**src/rtl/alu_pkg.sv**
```systemverilog
// Shared constants for the ALU and the sequential multiplier.
package alu_pkg;

  localparam int unsigned DEFAULT_WIDTH = 32;

  // op[2] inverts b and supplies the carry-in; op[1:0] selects the function.
  localparam logic [2:0] ALU_OP_AND = 3'b000;
  localparam logic [2:0] ALU_OP_OR  = 3'b001;
  localparam logic [2:0] ALU_OP_ADD = 3'b010;
  localparam logic [2:0] ALU_OP_SUB = 3'b110;
  localparam logic [2:0] ALU_OP_SLT = 3'b111;

  typedef enum logic [1:0] {
    StIdle = 2'd0,
    StCalc = 2'd1,
    StDone = 2'd2
  } mul_state_e;

endpackage

```
**src/rtl/alu_32bit.sv**
```systemverilog
// 32-bit ALU: and/or, add/sub and signed set-less-than.
module alu_32bit
  import alu_pkg::*;
(
  input  logic [31:0] a,
  input  logic [31:0] b,
  input  logic [2:0]  op,
  output logic [31:0] r,
  output logic        c_out
);

  logic [31:0] b_eff;
  logic [32:0] sum;
  logic        slt;

  assign b_eff = op[2] ? ~b : b;
  assign sum   = {1'b0, a} + {1'b0, b_eff} + {32'd0, op[2]};
  assign c_out = sum[32];
  // Signs differ: a is less iff a is negative; otherwise the difference sign decides.
  assign slt   = (a[31] ^ b[31]) ? a[31] : sum[31];

  // Result select
  always_comb begin
    r = 32'd0;
    unique case (op[1:0])
      2'b00:   r = a & b_eff;
      2'b01:   r = a | b_eff;
      2'b10:   r = sum[31:0];
      default: r = {31'd0, slt};
    endcase
  end

endmodule

```
**src/rtl/alu_mul_seq.sv**
```systemverilog
// Sequential 32x32->64 shift-and-add multiplier driving alu_32bit as its adder.
// Optional macro ALU_MUL_SEQ_SIGNED_EN adds an is_signed port and radix-2 Booth mode.
module alu_mul_seq
  import alu_pkg::*;
#(
  parameter int unsigned WIDTH = alu_pkg::DEFAULT_WIDTH,  // only 32 is supported
  parameter int unsigned CNT_W = 6                         // 2**CNT_W must exceed WIDTH
) (
  input  logic               clk,
  input  logic               rst_n,
  input  logic               start,
  output logic               ready,
  input  logic [WIDTH-1:0]   multiplicand,
  input  logic [WIDTH-1:0]   multiplier,
`ifdef ALU_MUL_SEQ_SIGNED_EN
  input  logic               is_signed,
`endif
  output logic               busy,
  output logic               done,
  output logic [2*WIDTH-1:0] product
);

  mul_state_e         state_q, state_d;
  logic [WIDTH-1:0]   a_q, a_d;
  logic [WIDTH-1:0]   q_q, q_d;
  logic [WIDTH-1:0]   m_q, m_d;
  logic [CNT_W-1:0]   cnt_q, cnt_d;
  logic [2*WIDTH-1:0] prod_q, prod_d;
`ifdef ALU_MUL_SEQ_SIGNED_EN
  logic               qm1_q, qm1_d;
  logic               sgn_q, sgn_d;
`endif

  logic [2:0]       alu_op;
  logic [WIDTH-1:0] alu_r;
  logic             alu_c;
  // {C,A} after the conditional add; C is only a carry into the shift, so it is
  // never stored: after the right shift it would always be zero (or the sign).
  logic [WIDTH:0]   ca;

  alu_32bit u_alu (
    .a     (a_q),
    .b     (m_q),
    .op    (alu_op),
    .r     (alu_r),
    .c_out (alu_c)
  );

  // ALU opcode: subtract only for the Booth 10 pair, add otherwise
  always_comb begin
    alu_op = ALU_OP_ADD;
`ifdef ALU_MUL_SEQ_SIGNED_EN
    if (state_q == StCalc && sgn_q && q_q[0] && !qm1_q) alu_op = ALU_OP_SUB;
`endif
  end

  // Next-state, accumulate/shift and product capture
  always_comb begin
    state_d = state_q;
    a_d     = a_q;
    q_d     = q_q;
    m_d     = m_q;
    cnt_d   = cnt_q;
    prod_d  = prod_q;
    ca      = {1'b0, a_q};
`ifdef ALU_MUL_SEQ_SIGNED_EN
    qm1_d   = qm1_q;
    sgn_d   = sgn_q;
`endif

    unique case (state_q)
      StIdle, StDone: begin
        if (start) begin
          state_d = StCalc;
          m_d     = multiplicand;
          q_d     = multiplier;
          a_d     = '0;
          cnt_d   = '0;
`ifdef ALU_MUL_SEQ_SIGNED_EN
          qm1_d   = 1'b0;
          sgn_d   = is_signed;
`endif
        end else begin
          state_d = StIdle;
        end
      end
      StCalc: begin
        ca = q_q[0] ? {alu_c, alu_r} : {1'b0, a_q};
`ifdef ALU_MUL_SEQ_SIGNED_EN
        // Booth: top bit of ca carries the sign so the shift below is arithmetic
        if (sgn_q) begin
          case ({q_q[0], qm1_q})
            2'b01, 2'b10: ca = {alu_r[WIDTH-1], alu_r};
            default:      ca = {a_q[WIDTH-1], a_q};
          endcase
        end
        qm1_d = q_q[0];
`endif
        a_d   = ca[WIDTH:1];
        q_d   = {ca[0], q_q[WIDTH-1:1]};
        cnt_d = cnt_q + CNT_W'(1);
        if (cnt_q == CNT_W'(WIDTH - 1)) begin
          state_d = StDone;
          prod_d  = {a_d, q_d};
        end
      end
      default: state_d = StIdle;
    endcase
  end

  // State and datapath registers
  always_ff @(posedge clk or negedge rst_n) begin
    if (!rst_n) begin
      state_q <= StIdle;
      a_q     <= '0;
      q_q     <= '0;
      m_q     <= '0;
      cnt_q   <= '0;
      prod_q  <= '0;
`ifdef ALU_MUL_SEQ_SIGNED_EN
      qm1_q   <= 1'b0;
      sgn_q   <= 1'b0;
`endif
    end else begin
      state_q <= state_d;
      a_q     <= a_d;
      q_q     <= q_d;
      m_q     <= m_d;
      cnt_q   <= cnt_d;
      prod_q  <= prod_d;
`ifdef ALU_MUL_SEQ_SIGNED_EN
      qm1_q   <= qm1_d;
      sgn_q   <= sgn_d;
`endif
    end
  end

  assign ready   = (state_q == StIdle) || (state_q == StDone);
  assign busy    = (state_q == StCalc);
  assign done    = (state_q == StDone);
  assign product = prod_q;

endmodule

```
**config.mk**
```make
export PLATFORM = ihp-sg13g2
export DESIGN_NAME = alu_mul_seq
export DESIGN_NICKNAME = d
export VERILOG_FILES = /design/src/rtl/alu_pkg.sv /design/src/rtl/alu_32bit.sv /design/src/rtl/alu_mul_seq.sv
export SDC_FILE = /design/constraint.sdc
export NUM_CORES = 1
export LEC_CHECK = 0
export ABC_AREA = 1
export BUFFER_PORTS_ARGS = -buffer_cell sg13g2_buf_2
export CAP_MARGIN = 20
export CORE_MARGIN = 20
export CORE_UTILIZATION = 52
export CTS_CLUSTER_SIZE = 6
export DETAILED_ROUTE_END_ITERATION = 8
export GPL_TIMING_DRIVEN = 0
export PLACE_DENSITY_LB_ADDON = 0.15
export SYNTH_ARGS = -nofsm -noshare
export SYNTH_HDL_FRONTEND = slang
export SYNTH_SLANG_ARGS = --single-unit
```
**constraint.sdc**
```tcl
create_clock -name clk -period 2.3 [get_ports clk]
set_clock_uncertainty 0.15 [all_clocks]
set_input_delay 0.46 -clock clk [delete_from_list [all_inputs] [get_ports clk]]
set_output_delay 0.46 -clock clk [all_outputs]
set_load 0.005 [all_outputs]
```
==> summary.md, run 1 <==
| Metric | Value |
|---|---|
| Status | `complete, but fails checks` |
| Failing checks | `fanout limit, setup timing` |
| DR WL/cell | `~27 um` |
| Synthesized area per cell | `16.08 um2` |
| R2R cell count | `36` |
| Later-pin clock latency in the skew report | `between 0.3 and 0.4 ns` |
| #FFs+latches synth | `168` |
| Clock Tree Buf Depth | `3` |
| Syn nets | `1009` |
| Endpoints failing setup | `25` |
| Final core utilization | `slightly below 70%` |
| Number of antenna-violating nets in the routed design | `0` |
| Die Y | `roughly 210 um` |
| DRT iter0 DRCs | `about 380` |
| Final GP Congestion | `approximately 0.54` |
| Crit-path slowest cell | `dfrbpq_2` |
| Via count | `roughly 7900` |
| Top FF cell, synth | `dfrbpq_1` |
| Final worst-path cycle share | `112.1%` |
| Max-fanout violation count | `1` |
| Worst slack at placement | `-0.1747 ns` |
| Clock sinks | `~170` |
| Grt ovf | `0` |
| Vias in the first global route | `around 8400` |
| Psw | `between 0.001 and 0.0015 W` |
| Slew @ Worst Pin | `~0.28 ns` |
| Final number of hold-violating endpoints | `0` |
| Count leader, synth | `nand2_1` |
| Clock root cell | `buf_8` |
| Startpoint Class | `register` |
| Pwr Density | `362.5 mW/mm2` |
| Routed vias/inst | `roughly 6` |
| Area grow syn2layout | `27.73%` |
| Inst Count DP | `1149` |
| H-tree lvl count | `5` |
| P_leak | `roughly 700 nW` |
| VDD IR max | `10040 uV` |
| Crit path DAT | `~2.7 ns` |
| Max-slew violations | `0` |
| Final worst slack | `-0.2774 ns` |
| Max Cap Viol | `0` |
| Unrepaired setup endpoints after global routing | `yes` |
| Starting Density | `a little over half` |
| DR pass1 iterations | `5` |
| Slew Limit Headroom | `between 80 and 90%` |
| Ports | `~130` |
| Worst hold path class | `in -> reg` |
| Cell area after layout | `about 0.019 mm2` |
| Tap cells | `0` |
| XOR/XNOR Fraction of Synth Area | `about 2.8%` |
| Ant diodes | `0` |
| Sw frac | `approximately 15%` |
| Share of Yosys cell area claimed by the top area cell type | `between 50% and 60%` |
| Worst hold stages | `3` |
| Most used cell, CP | `nand2_2` |
| NumNets Final | `1376` |
| Top post-synthesis cells by count | `nand2_1 (179), dfrbpq_1 (168), o21ai_1 (107), inv_1 (77), nor2_1 (73)` |
| Synth cell types | `26` |
| Worst EP required | `around 2.4 ns` |
| Fill count | `about 1300` |
| Buffers on Ports | `between 100 and 150` |
| Placed Area | `0.01690 mm2` |
| Crit-path max FO | `2` |
| Clock power share | `a little over two fifths` |
| Die area | `0.04439 mm2` |
| Slowest stage delay, CP | `~0.19 ns` |
| Largest family of logic cells by synthesized area | `simple AND/OR/NAND/NOR gates` |
| Initial antenna violation count | `0` |
| Core area | `0.02834 mm2` |
| Layout cell share with drive strength beyond 1 | `22.28%` |
| CTS Hold Bufs | `0` |
| Clock Pin Slew Worst Setup and Hold Paths | `roughly 0.030 ns` |
| Simple-Gate Fraction of Synth Area | `about 21%` |
| Post-route setup TNS | `-4.211 ns` |
| Reg area | `0.008239 mm2` |
| Residual DRC | `0` |
| Crit path kind | `reg -> reg` |
| Multi-input gate area | `~0.0061 mm2` |
| Combinational power share | `2.5%` |
| Dominant cell type by area after synthesis | `dfrbpq_1` |
| Layout Cells excl Fill | `approximately 1300` |
| Yosys synthesis warning count | `1` |
| Total CTS buffers | `49` |
| Sequential share of power | `54.1%` |
| HPWL after DPL | `around 25 mm` |
| # rows | `44` |
| Gate Count Post-Synth | `942` |
| Mux contribution to synthesized area | `~3.7%` |
| Seq/Total Area, Yosys | `54.32%` |
| Max Fclk | `388.0 MHz` |
| Ranking of synthesized cells by area | `dfrbpq_1 (54%), nand2_1 (8.6%), o21ai_1 (6.4%)` |
| Post-synthesis compound-gate area fraction | `roughly an eighth` |
| Mapped cell area | `roughly 0.015 mm2` |
| Total wire length | `roughly 35 mm` |
| Largest net degree at the start of global routing | `17` |
| First-pass GRT wire length | `between 50 and 60 mm` |
| Gr usage total | `between 10% and 20%` |
| Cell-internal power | `0.005943 W` |
| Fin crit period | `approximately 2.6 ns` |
| Die W | `210.7 um` |
| Endpoint class of the critical path | `register` |
| CTS tree | `done` |
==> cells in the final DEF, fill, tap and decap left out <==
cell / netlist / layout
buf_1: 44 / 215
nand2_1: 179 / 171
dfrbpq_1: 168 / 163
buf_2: 2 / 144
o21ai_1: 107 / 107
inv_1: 77 / 84
nor2_1: 73 / 73
nand2_2: 57 / 65
a21oi_1: 64 / 62
buf_8: 0 / 36
mux2_1: 31 / 31
xor2_1: 21 / 21
nor3_1: 18 / 18
a221oi_1: 18 / 18
nand3_1: 16 / 16
buf_16: 0 / 16
a22oi_1: 14 / 14
or2_1: 14 / 14
or2_2: 9 / 9
xnor2_1: 8 / 8
inv_2: 6 / 6
dfrbpq_2: 0 / 5
nor2b_1: 4 / 4
a21oi_2: 1 / 3
nor2_2: 3 / 3
nand2b_1: 3 / 3
inv_8: 2 / 2
nand2b_2: 2 / 2
inv_4: 0 / 1
buf_4: 1 / 1
==> layout make-up <==
cell class                 instances  area share [%]
buffer                            47           1.819
clock buffer                      49           7.772
clock inverter                     8          0.2250
inverter                          85           2.606
multi-input combinational        642           31.57
sequential                       168           42.57
timing repair buffer             316           13.43
==> flip-flops by register name (all words and copies together), names as in the netlist <==
| name | count |
|---|---|
| product | 64 |
| a_q | 32 |
| q_q | 32 |
| m_q | 32 |
| cnt_q | 6 |
| state_q | 2 |
==> logic make-up after synthesis <==
family	after synthesis
DFF	168
muxes	31
and+or+nand+nor	378
AOI/OAI and AO/OA	204
xor gates and xnor gates	29
buffers and inverters	132
==> path summary, 6_finish.rpt <==
| path | start | to | slack, ns |
|---|---|---|---|
| min in group asynchronous | rst_n | product[63]$_DFFE_PN0P_ | 0.49 |
| setup reg to reg | m_q[0]$_DFFE_PN0P_ | product[60]$_DFFE_PN0P_ | -0.28 |
| hold / removal | multiplicand[3] | m_q[3]$_DFFE_PN0P_ | 0.12 |
| setup / recovery | m_q[0]$_DFFE_PN0P_ | product[60]$_DFFE_PN0P_ | -0.28 |
| hold reg to reg | product[43]$_DFFE_PN0P_ | product[43]$_DFFE_PN0P_ | 0.14 |
| max in group asynchronous | rst_n | product[53]$_DFFE_PN0P_ | 0.95 |
==> through the flow <==
step	hold WS, ns	power (W)
2_1_floorplan	0.1170	0.003888
3_3_place_gp	0.1281	0.003992
3_5_place_dp	0.1318	0.003998
4_1_cts	0.1025	0.007016
5_1_grt	0.09465	0.007172
6_report	0.1173	0.007016
==> power by group through the flow <==
| stage | registers (W) | clock network (W) | logic (W) |
|---|---|---|---|
| floorplan | 0.00383 | 0 | 0.0000598 |
| global route | 0.00379 | 0.00319 | 0.000192 |
| finish | 0.00380 | 0.00305 | 0.000173 |
| global placement | 0.00384 | 0 | 0.000149 |
| detailed placement | 0.00382 | 0 | 0.000173 |
| CTS | 0.00380 | 0.00305 | 0.000174 |
==> worst max-delay path, delay by kind of cell (launching register included) <==
family	cells	cell delay, ns
simple gates	29	1.53
buf+inv	3	0.25
compound gates	3	0.21
flops	1	0.19
xor+xnor	1	0.11
==> repair_timing <==
action	CTS	global route
cloned	0	0
gates resized for setup	7	26
pin swaps	7	17
setup buffers	161	19
setup endpoints to repair	14	71
==> routing by layer <==
metal / wire length (um) / vias up / global-route usage, %
Metal3: 15030 / 299 / 16.32
Metal1: - / 3964 / -
Metal4: 2521 / 10 / 2.128
Metal5: 35 / - / 0
Metal2: 17680 / 3609 / 26.91
Note: power is estimated with default switching activity, not from simulation.
==> run 2, diff against run 1 <==
--- a/config.mk
+++ b/config.mk
@@ -9,7 +9,7 @@
 export BUFFER_PORTS_ARGS = -buffer_cell sg13g2_buf_2
 export CAP_MARGIN = 20
 export CORE_MARGIN = 20
-export CORE_UTILIZATION = 52
+export CORE_UTILIZATION = 54
 export CTS_CLUSTER_SIZE = 6
 export DETAILED_ROUTE_END_ITERATION = 8
 export GPL_TIMING_DRIVEN = 0
==> constraint.sdc (replaced) <==
create_clock -name clk -period 2.8 [get_ports clk]
set_clock_uncertainty 0.15 [all_clocks]
set_input_delay 0.56 -clock clk [delete_from_list [all_inputs] [get_ports clk]]
set_output_delay 0.56 -clock clk [all_outputs]
set_load 0.005 [all_outputs]
==> summary.md, run 2 (same netlist as run 1, synthesis figures left out) <==
| Metric | Value |
|---|---|
| Hold_ws | `0.1361 ns (was 0.1173 ns)` |
| VDD IR max | `9090 uV (was 10040 uV)` |
| Max Cap Viol | `0 (unchanged)` |
| Clock root cell | `buf_8 (unchanged)` |
| Slew Limit Headroom | `87.84% (was 88.76%)` |
| Max-slew violations | `0 (unchanged)` |
| Number of antenna-violating nets in the routed design | `0 (unchanged)` |
| Fill count | `1321 (was 1343)` |
| Via count | `7071 (was 7882)` |
| Routed vias/inst | `5.863 (was 5.994)` |
| Most frequent cells in the layout | `nand2_1 (179), dfrbpq_1 (168), buf_2 (135), buf_1 (118), o21ai_1 (107) (was buf_1 (215), nand2_1 (171), dfrbpq_1 (163), buf_2 (144), o21ai_1 (107))` |
| HPWL after DPL | `24.79 mm (was 25.01 mm)` |
| CP bufs+invs | `1 (was 3)` |
| Later-pin clock latency in the skew report | `0.37 ns (about the same)` |
| Worst slack at placement | `0.3414 ns (was -0.1747 ns)` |
| Layout cell share with drive strength beyond 1 | `21.97% (was 22.28%)` |
| Slew @ Worst Pin | `0.3050 ns (was 0.2819 ns)` |
| Placed Area | `0.01690 mm2 (unchanged)` |
| Die Y | `207.5 um (was 210.7 um)` |
| Buffers on Ports | `133 (unchanged)` |
| P_leak | `671.6 nW (was 703.1 nW)` |
| Most common cell after layout, fill and taps aside | `nand2_1 (was buf_1)` |
| Startpoint Class | `register (unchanged)` |
| Most used cell, CP | `nand2_2 (unchanged)` |
| Post-CTS setup buffers | `0 (was 161)` |
| Final GP Congestion | `0.5359 (was 0.5371)` |
| Worst EP required | `2.90 ns (was 2.39 ns)` |
| Overall Power | `0.005769 W (was 0.007016 W)` |
| CTS Hold Bufs | `0 (unchanged)` |
| Max-fanout violation count | `1 (unchanged)` |
| Total CTS buffers | `49 (unchanged)` |
| Crit-path slowest cell | `dfrbpq_1 (was dfrbpq_2)` |
| DR pass1 iterations | `4 (was 5)` |
| Tap cells | `0 (unchanged)` |
| Initial antenna violation count | `0 (unchanged)` |
| Slowest stage delay, CP | `0.21 ns (was 0.19 ns)` |
| DRT iter0 DRCs | `388 (was 384)` |
| Final number of hold-violating endpoints | `0 (unchanged)` |
| # rows | `43 (was 44)` |
| DR WL/cell | `26.47 um (was 26.82 um)` |
| Unrepaired setup endpoints after global routing | `no (was yes)` |
| Crit path kind | `reg -> reg (unchanged)` |
| Reg area | `0.008230 mm2 (was 0.008239 mm2)` |
| NumNets Final | `1267 (was 1376)` |
| Area grow syn2layout | `21.72% (was 27.73%)` |
| Die area | `0.04306 mm2 (was 0.04439 mm2)` |
| Cell area after layout | `0.01844 mm2 (was 0.01935 mm2)` |
| Crit path DAT | `2.60 ns (was 2.67 ns)` |
| Worst hold path class | `reg -> reg (was in -> reg)` |
| Multi-input gate area | `0.006071 mm2 (was 0.006111 mm2)` |
| Fin crit period | `2.496 ns (was 2.577 ns)` |
| Core area | `0.02715 mm2 (was 0.02834 mm2)` |
| Failing checks | `fanout limit (was fanout limit, setup timing)` |
| Pwr Density | `312.8 mW/mm2 (was 362.5 mW/mm2)` |
| Vias in the first global route | `7356 (was 8390)` |
| Status | `complete, but fails checks (unchanged)` |
| Endpoints failing setup | `0 (was 25)` |
| Grt ovf | `0 (unchanged)` |
| Residual DRC | `0 (unchanged)` |
| Post-route setup TNS | `0 ns (was -4.211 ns)` |
| Crit-path max FO | `3 (was 2)` |
| Largest net degree at the start of global routing | `17 (unchanged)` |
| Clock sinks | `168 (unchanged)` |
| Number of flip-flops in the largest register | `64 (unchanged)` |
| Clock Tree Buf Depth | `3 (unchanged)` |
| Starting Density | `55.81% (was 53.46%)` |
| Worst setup startpoint | `a_q[0]$_DFFE_PN0P_ (was m_q[0]$_DFFE_PN0P_)` |
| Max Fclk | `400.7 MHz (was 388.0 MHz)` |
| Die W | `207.5 um (was 210.7 um)` |
| HP Start | `product[60]$_DFFE_PN0P_ (was multiplicand[3])` |
| Post-CTS sizing | `0 (was 7)` |
| Final worst-path cycle share | `89.13% (was 112.1%)` |
| Total wire length | `31.92 mm (was 35.26 mm)` |
| Clock Pin Slew Worst Setup and Hold Paths | `0.03 ns (about the same)` |
| Ports | `134 (unchanged)` |
| Crit path max-delay family | `simple AND/OR/NAND/NOR gates (unchanged)` |
| Final worst slack | `0.3043 ns (was -0.2774 ns)` |
| FF-to-FF Start | `a_q[0]$_DFFE_PN0P_ (was m_q[0]$_DFFE_PN0P_)` |
| Ant diodes | `0 (unchanged)` |
| Endpoint class of the critical path | `register (unchanged)` |
| CTS tree | `done (unchanged)` |
| Gr usage total | `9.946% (was 10.98%)` |
| First-pass GRT wire length | `48.90 mm (was 56.44 mm)` |
| H-tree lvl count | `5 (unchanged)` |
[run 2: changes by cell type in the layout (fill, tap and decap cells not counted), sizes merged]
cell / delta
buf: -109
[run 2: worst min-delay path, delay by kind of cell (launching register included)]
family	cells	cell delay, ns
DFF	1	0.17
and+or+nand+nor	1	0.04
AOI/OAI and AO/OA	1	0.04
[run 2: cell type report]
| type | instances | area share (%) |
|---|---|---|
| multi-input cells | 642 | 32.92 |
| plain buffers | 47 | 1.909 |
| clock buffers | 49 | 8.155 |
| inverters | 85 | 2.705 |
| clock inverters | 8 | 0.2361 |
| repair buffers | 207 | 9.454 |
| flip-flops and latches | 168 | 44.62 |
[run 2: routing by layer]
metal   global-route usage, %  up-vias  wire (um)
Metal5                      0        -         34
Metal4                 0.1562        2        674
Metal3                  16.44      118      14450
Metal2                  23.99     3207      16760
Metal1                      -     3744          -
[run 2: worst paths after layout]
| check | cells past startpoint | endpoint | slack [ns] |
|---|---|---|---|
| max in group asynchronous | 5 | q_q[20]$_DFFE_PN0P_ | 1.36 |
| min in group asynchronous | 2 | product[37]$_DFFE_PN0P_ | 0.43 |
| min | 2 | product[60]$_DFFE_PN0P_ | 0.14 |
| max reg2reg | 36 | product[61]$_DFFE_PN0P_ | 0.30 |
| min reg2reg | 2 | product[60]$_DFFE_PN0P_ | 0.14 |
| max | 36 | product[61]$_DFFE_PN0P_ | 0.30 |
[run 2: per-stage QoR]
step / utilization, % / cells
global route: 67.93 / 1206
global placement: 60.25 / 1075
floorplan: - / 942
CTS: 67.93 / 1206
detailed placement: 62.23 / 1149
finish: 67.93 / 1206
[run 2: report_power, final]
part	total, W	internal, W	switching, W
logic	0.000142	0.0000616	0.0000806
registers	0.00312	0.00312	0
clock network	0.00251	0.00170	0.000806
total	0.00577	0.00488	0.000886
==> run 3, diff against run 2 <==
--- a/config.mk
+++ b/config.mk
@@ -10,10 +10,10 @@
 export CAP_MARGIN = 20
 export CORE_MARGIN = 20
 export CORE_UTILIZATION = 54
-export CTS_CLUSTER_SIZE = 6
 export DETAILED_ROUTE_END_ITERATION = 8
 export GPL_TIMING_DRIVEN = 0
 export PLACE_DENSITY_LB_ADDON = 0.15
 export SYNTH_ARGS = -nofsm -noshare
 export SYNTH_HDL_FRONTEND = slang
+export SYNTH_HIERARCHICAL = 1
 export SYNTH_SLANG_ARGS = --single-unit
==> summary.md, run 3 <==
| Metric | Value |
|---|---|
| Mapped cell area | `0.01790 mm2 (was 0.01515 mm2)` |
| Ports | `134 (unchanged)` |
| Vias in the first global route | `10770 (was 7356)` |
| Number of antenna-violating nets in the routed design | `0 (unchanged)` |
| Layout cell share with drive strength beyond 1 | `18.07% (was 21.97%)` |
| GR Util Metal2 | `31.86% (was 23.99%)` |
| #FFs+latches synth | `168 (unchanged)` |
| Max Fclk | `304.8 MHz (was 400.7 MHz)` |
| Ant diodes | `0 (unchanged)` |
| Most common cell after layout, fill and taps aside | `buf_1 (was nand2_1)` |
| Tap cells | `0 (unchanged)` |
| # rows | `47 (was 43)` |
| Largest net degree at the start of global routing | `17 (unchanged)` |
| Slowest stage delay, CP | `0.19 ns (was 0.21 ns)` |
| Crit-path max FO | `3 (unchanged)` |
| Fill count | `1501 (was 1321)` |
| P_leak | `736.9 nW (was 671.6 nW)` |
| Count leader, synth | `nand2_1 (unchanged)` |
| Crit path kind | `reg -> reg (unchanged)` |
| Seq/Total Area, Yosys | `45.99% (was 54.32%)` |
| First-pass GRT wire length | `74.00 mm (was 48.90 mm)` |
| NumNets Final | `1815 (was 1267)` |
| Max-fanout violation count | `1 (unchanged)` |
| Die area | `0.04931 mm2 (was 0.04306 mm2)` |
| Endpoint class of the critical path | `register (unchanged)` |
| XOR/XNOR Fraction of Synth Area | `2.920% (was 2.778%)` |
| Ranking of synthesized cells by area | `dfrbpq_1 (46%), nand2_1 (11%), o21ai_1 (7.9%) (was dfrbpq_1 (54%), nand2_1 (8.6%), o21ai_1 (6.4%))` |
| Startpoint Class | `register (unchanged)` |
| Worst hold path class | `reg -> reg (unchanged)` |
| Gr usage total | `13.03% (was 9.946%)` |
| Clock root cell | `buf_8 (unchanged)` |
| Metal3 routed WL | `20.63 mm (was 14.45 mm)` |
| Core area | `0.03223 mm2 (was 0.02715 mm2)` |
| Yosys synthesis warning count | `4 (was 1)` |
| R2R cell count | `38 (was 36)` |
| Top post-synthesis cells by count | `nand2_1 (260), dfrbpq_1 (168), o21ai_1 (156), inv_1 (150), nor2_1 (117) (was nand2_1 (179), dfrbpq_1 (168), o21ai_1 (107), inv_1 (77), nor2_1 (73))` |
| Die W | `222.1 um (was 207.5 um)` |
| Fin crit period | `3.280 ns (was 2.496 ns)` |
| Status | `complete, but fails checks (unchanged)` |
| Final GP Congestion | `0.5066 (was 0.5359)` |
| Residual DRC | `0 (unchanged)` |
| Later-pin clock latency in the skew report | `0.38 ns (was 0.37 ns)` |
| Final core utilization | `71.67% (was 67.93%)` |
| Post-synthesis compound-gate area fraction | `12.25% (was 13.06%)` |
| Final number of hold-violating endpoints | `0 (unchanged)` |
| H-tree lvl count | `5 (unchanged)` |
| Simple-Gate Fraction of Synth Area | `26.14% (was 20.51%)` |
| Worst hold stages | `2 (unchanged)` |
| HPWL after DPL | `32.28 mm (was 24.79 mm)` |
| Grt ovf | `0 (unchanged)` |
| Total CTS buffers | `49 (unchanged)` |
| Clock sinks | `168 (unchanged)` |
| Most frequent cells in the layout | `buf_1 (310), nand2_1 (253), buf_2 (170), dfrbpq_1 (164), inv_1 (157) (was nand2_1 (179), dfrbpq_1 (168), buf_2 (135), buf_1 (118), o21ai_1 (107))` |
| Failing checks | `fanout limit, setup timing (was fanout limit)` |
| Initial antenna violation count | `0 (unchanged)` |
| Mux contribution to synthesized area | `3.244% (was 3.712%)` |
| Crit-path slowest cell | `dfrbpq_2 (was dfrbpq_1)` |
| Crit path DAT | `3.39 ns (was 2.60 ns)` |
| Die Y | `222.1 um (was 207.5 um)` |
| Top Usage Layer GRT | `Metal2 (unchanged)` |
| Max Cap Viol | `0 (unchanged)` |
| Dominant cell type by area after synthesis | `dfrbpq_1 (unchanged)` |
| CTS tree | `done (unchanged)` |
| Wire length on Metal4 | `4.732 mm (was 674 um)` |
| Synth cell types | `32 (was 26)` |
| Buffers on Ports | `133 (unchanged)` |
| DRT Metal2 WL | `22.80 mm (was 16.76 mm)` |
| Number of flip-flops in the largest register | `64 (unchanged)` |
| Max-slew violations | `0 (unchanged)` |
| Clock Tree Buf Depth | `3 (unchanged)` |
| DR WL/cell | `27.46 um (was 26.47 um)` |
| Slew @ Worst Pin | `0.2948 ns (was 0.3050 ns)` |
| Final worst slack | `-0.4805 ns (was 0.3043 ns)` |
| Gate Count Post-Synth | `1261 (was 942)` |
| Via count | `10900 (was 7071)` |
| Slew Limit Headroom | `88.24% (was 87.84%)` |
| GR Metal3 Demand/Resource | `19.66% (was 16.44%)` |
| GRT Metal4 Usage | `2.170% (was 0.1562%)` |
| Pwr Density | `554.8 mW/mm2 (was 312.8 mW/mm2)` |
| Post-route setup TNS | `-11.10 ns (was 0 ns)` |
| Most used cell, CP | `buf_1 (was nand2_2)` |
| Largest family of logic cells by synthesized area | `simple AND/OR/NAND/NOR gates (unchanged)` |
| Starting Density | `55.52% (was 55.81%)` |
| Area grow syn2layout | `29.09% (was 21.72%)` |
| Overall Power | `0.01282 W (was 0.005769 W)` |
| Share of Yosys cell area claimed by the top area cell type | `45.99% (was 54.32%)` |
| DRT iter0 DRCs | `864 (was 388)` |
| Total wire length | `48.16 mm (was 31.92 mm)` |
| Top FF cell, synth | `dfrbpq_1 (unchanged)` |
| Synthesized area per cell | `14.19 um2 (was 16.08 um2)` |
| Routed vias/inst | `6.214 (was 5.863)` |
| Clock Pin Slew Worst Setup and Hold Paths | `0.03 ns (about the same)` |
| DR pass1 iterations | `5 (was 4)` |
| Unrepaired setup endpoints after global routing | `yes (was no)` |
| Worst EP required | `2.91 ns (was 2.90 ns)` |
| Endpoints failing setup | `42 (was 0)` |
| VDD IR max | `14990 uV (was 9090 uV)` |
| Final worst-path cycle share | `117.2% (was 89.13%)` |
## run 3: cell families after synthesis
kind of cell | count (synthesis)
xor+xnor | 36
buf+inv | 229
simple gates | 568
compound gates | 226
mux | 32
other cells | 2
flops | 168
## run 3: final cells by class
cell class,count,area [um2],area share (%)
multi-input combinational,862,8043,34.81
inverter,154,858.2,3.715
tie,3,21.77,0.09424
clock buffer,49,1504,6.511
timing repair buffer,435,3569,15.45
clock inverter,8,43.55,0.1885
sequential,168,8237,35.66
buffer,75,825.6,3.573
## run 3: per-stage QoR
stage                     hold WS, ns  setup slack [ns]  cells  instance area (um2)
after floorplan                0.1222            0.1059   1262                17900
after global placement         0.1245           -0.3394   1395                19110
after detailed placement       0.1271           -0.4207   1483                19750
after CTS                      0.1356           -0.1253   1801                23210
after global routing           0.1437           -0.6727   1754                23100
final                          0.1330           -0.4805   1754                23100
## run 3: worst max-delay path: cells and delay by family, from the launching register on
| family | cells | cell delay [ns] |
|---|---|---|
| simple gates | 6 | 0.46 |
| compound gates | 2 | 0.17 |
| buf+inv | 29 | 2.04 |
| flops | 1 | 0.19 |
| xor+xnor | 1 | 0.14 |
## run 3: power breakdown
part           internal [W]  switching (W)
clock               0.00170       0.000832
combinational       0.00221        0.00292
sequential          0.00473       0.000423
## run 3: worst paths after layout
path	slack [ns]	from	to
setup / recovery	-0.48	m_q[1]$_DFFE_PN0P_	product[32]$_DFFE_PN0P_
hold / removal	0.13	product[11]$_DFFE_PN0P_	product[11]$_DFFE_PN0P_
setup reg to reg	-0.48	m_q[1]$_DFFE_PN0P_	product[32]$_DFFE_PN0P_
hold reg to reg	0.13	product[11]$_DFFE_PN0P_	product[11]$_DFFE_PN0P_
max in group asynchronous	1.27	rst_n	a_q[8]$_DFFE_PN0P_
min in group asynchronous	0.45	rst_n	product[59]$_DFFE_PN0P_
## run 3: per-layer routing
layer	share of wire, %	up-vias
Metal5	0	-
Metal4	9.8	0
Metal3	43	654
Metal2	47	5004
Metal1	-	5241
## run 3: what timing repair did
action,in CTS,in global routing
setup endpoints to repair,23,56
hold buffers,0,0
setup buffers,266,97
gates resized for setup,8,53
pin swaps,58,62
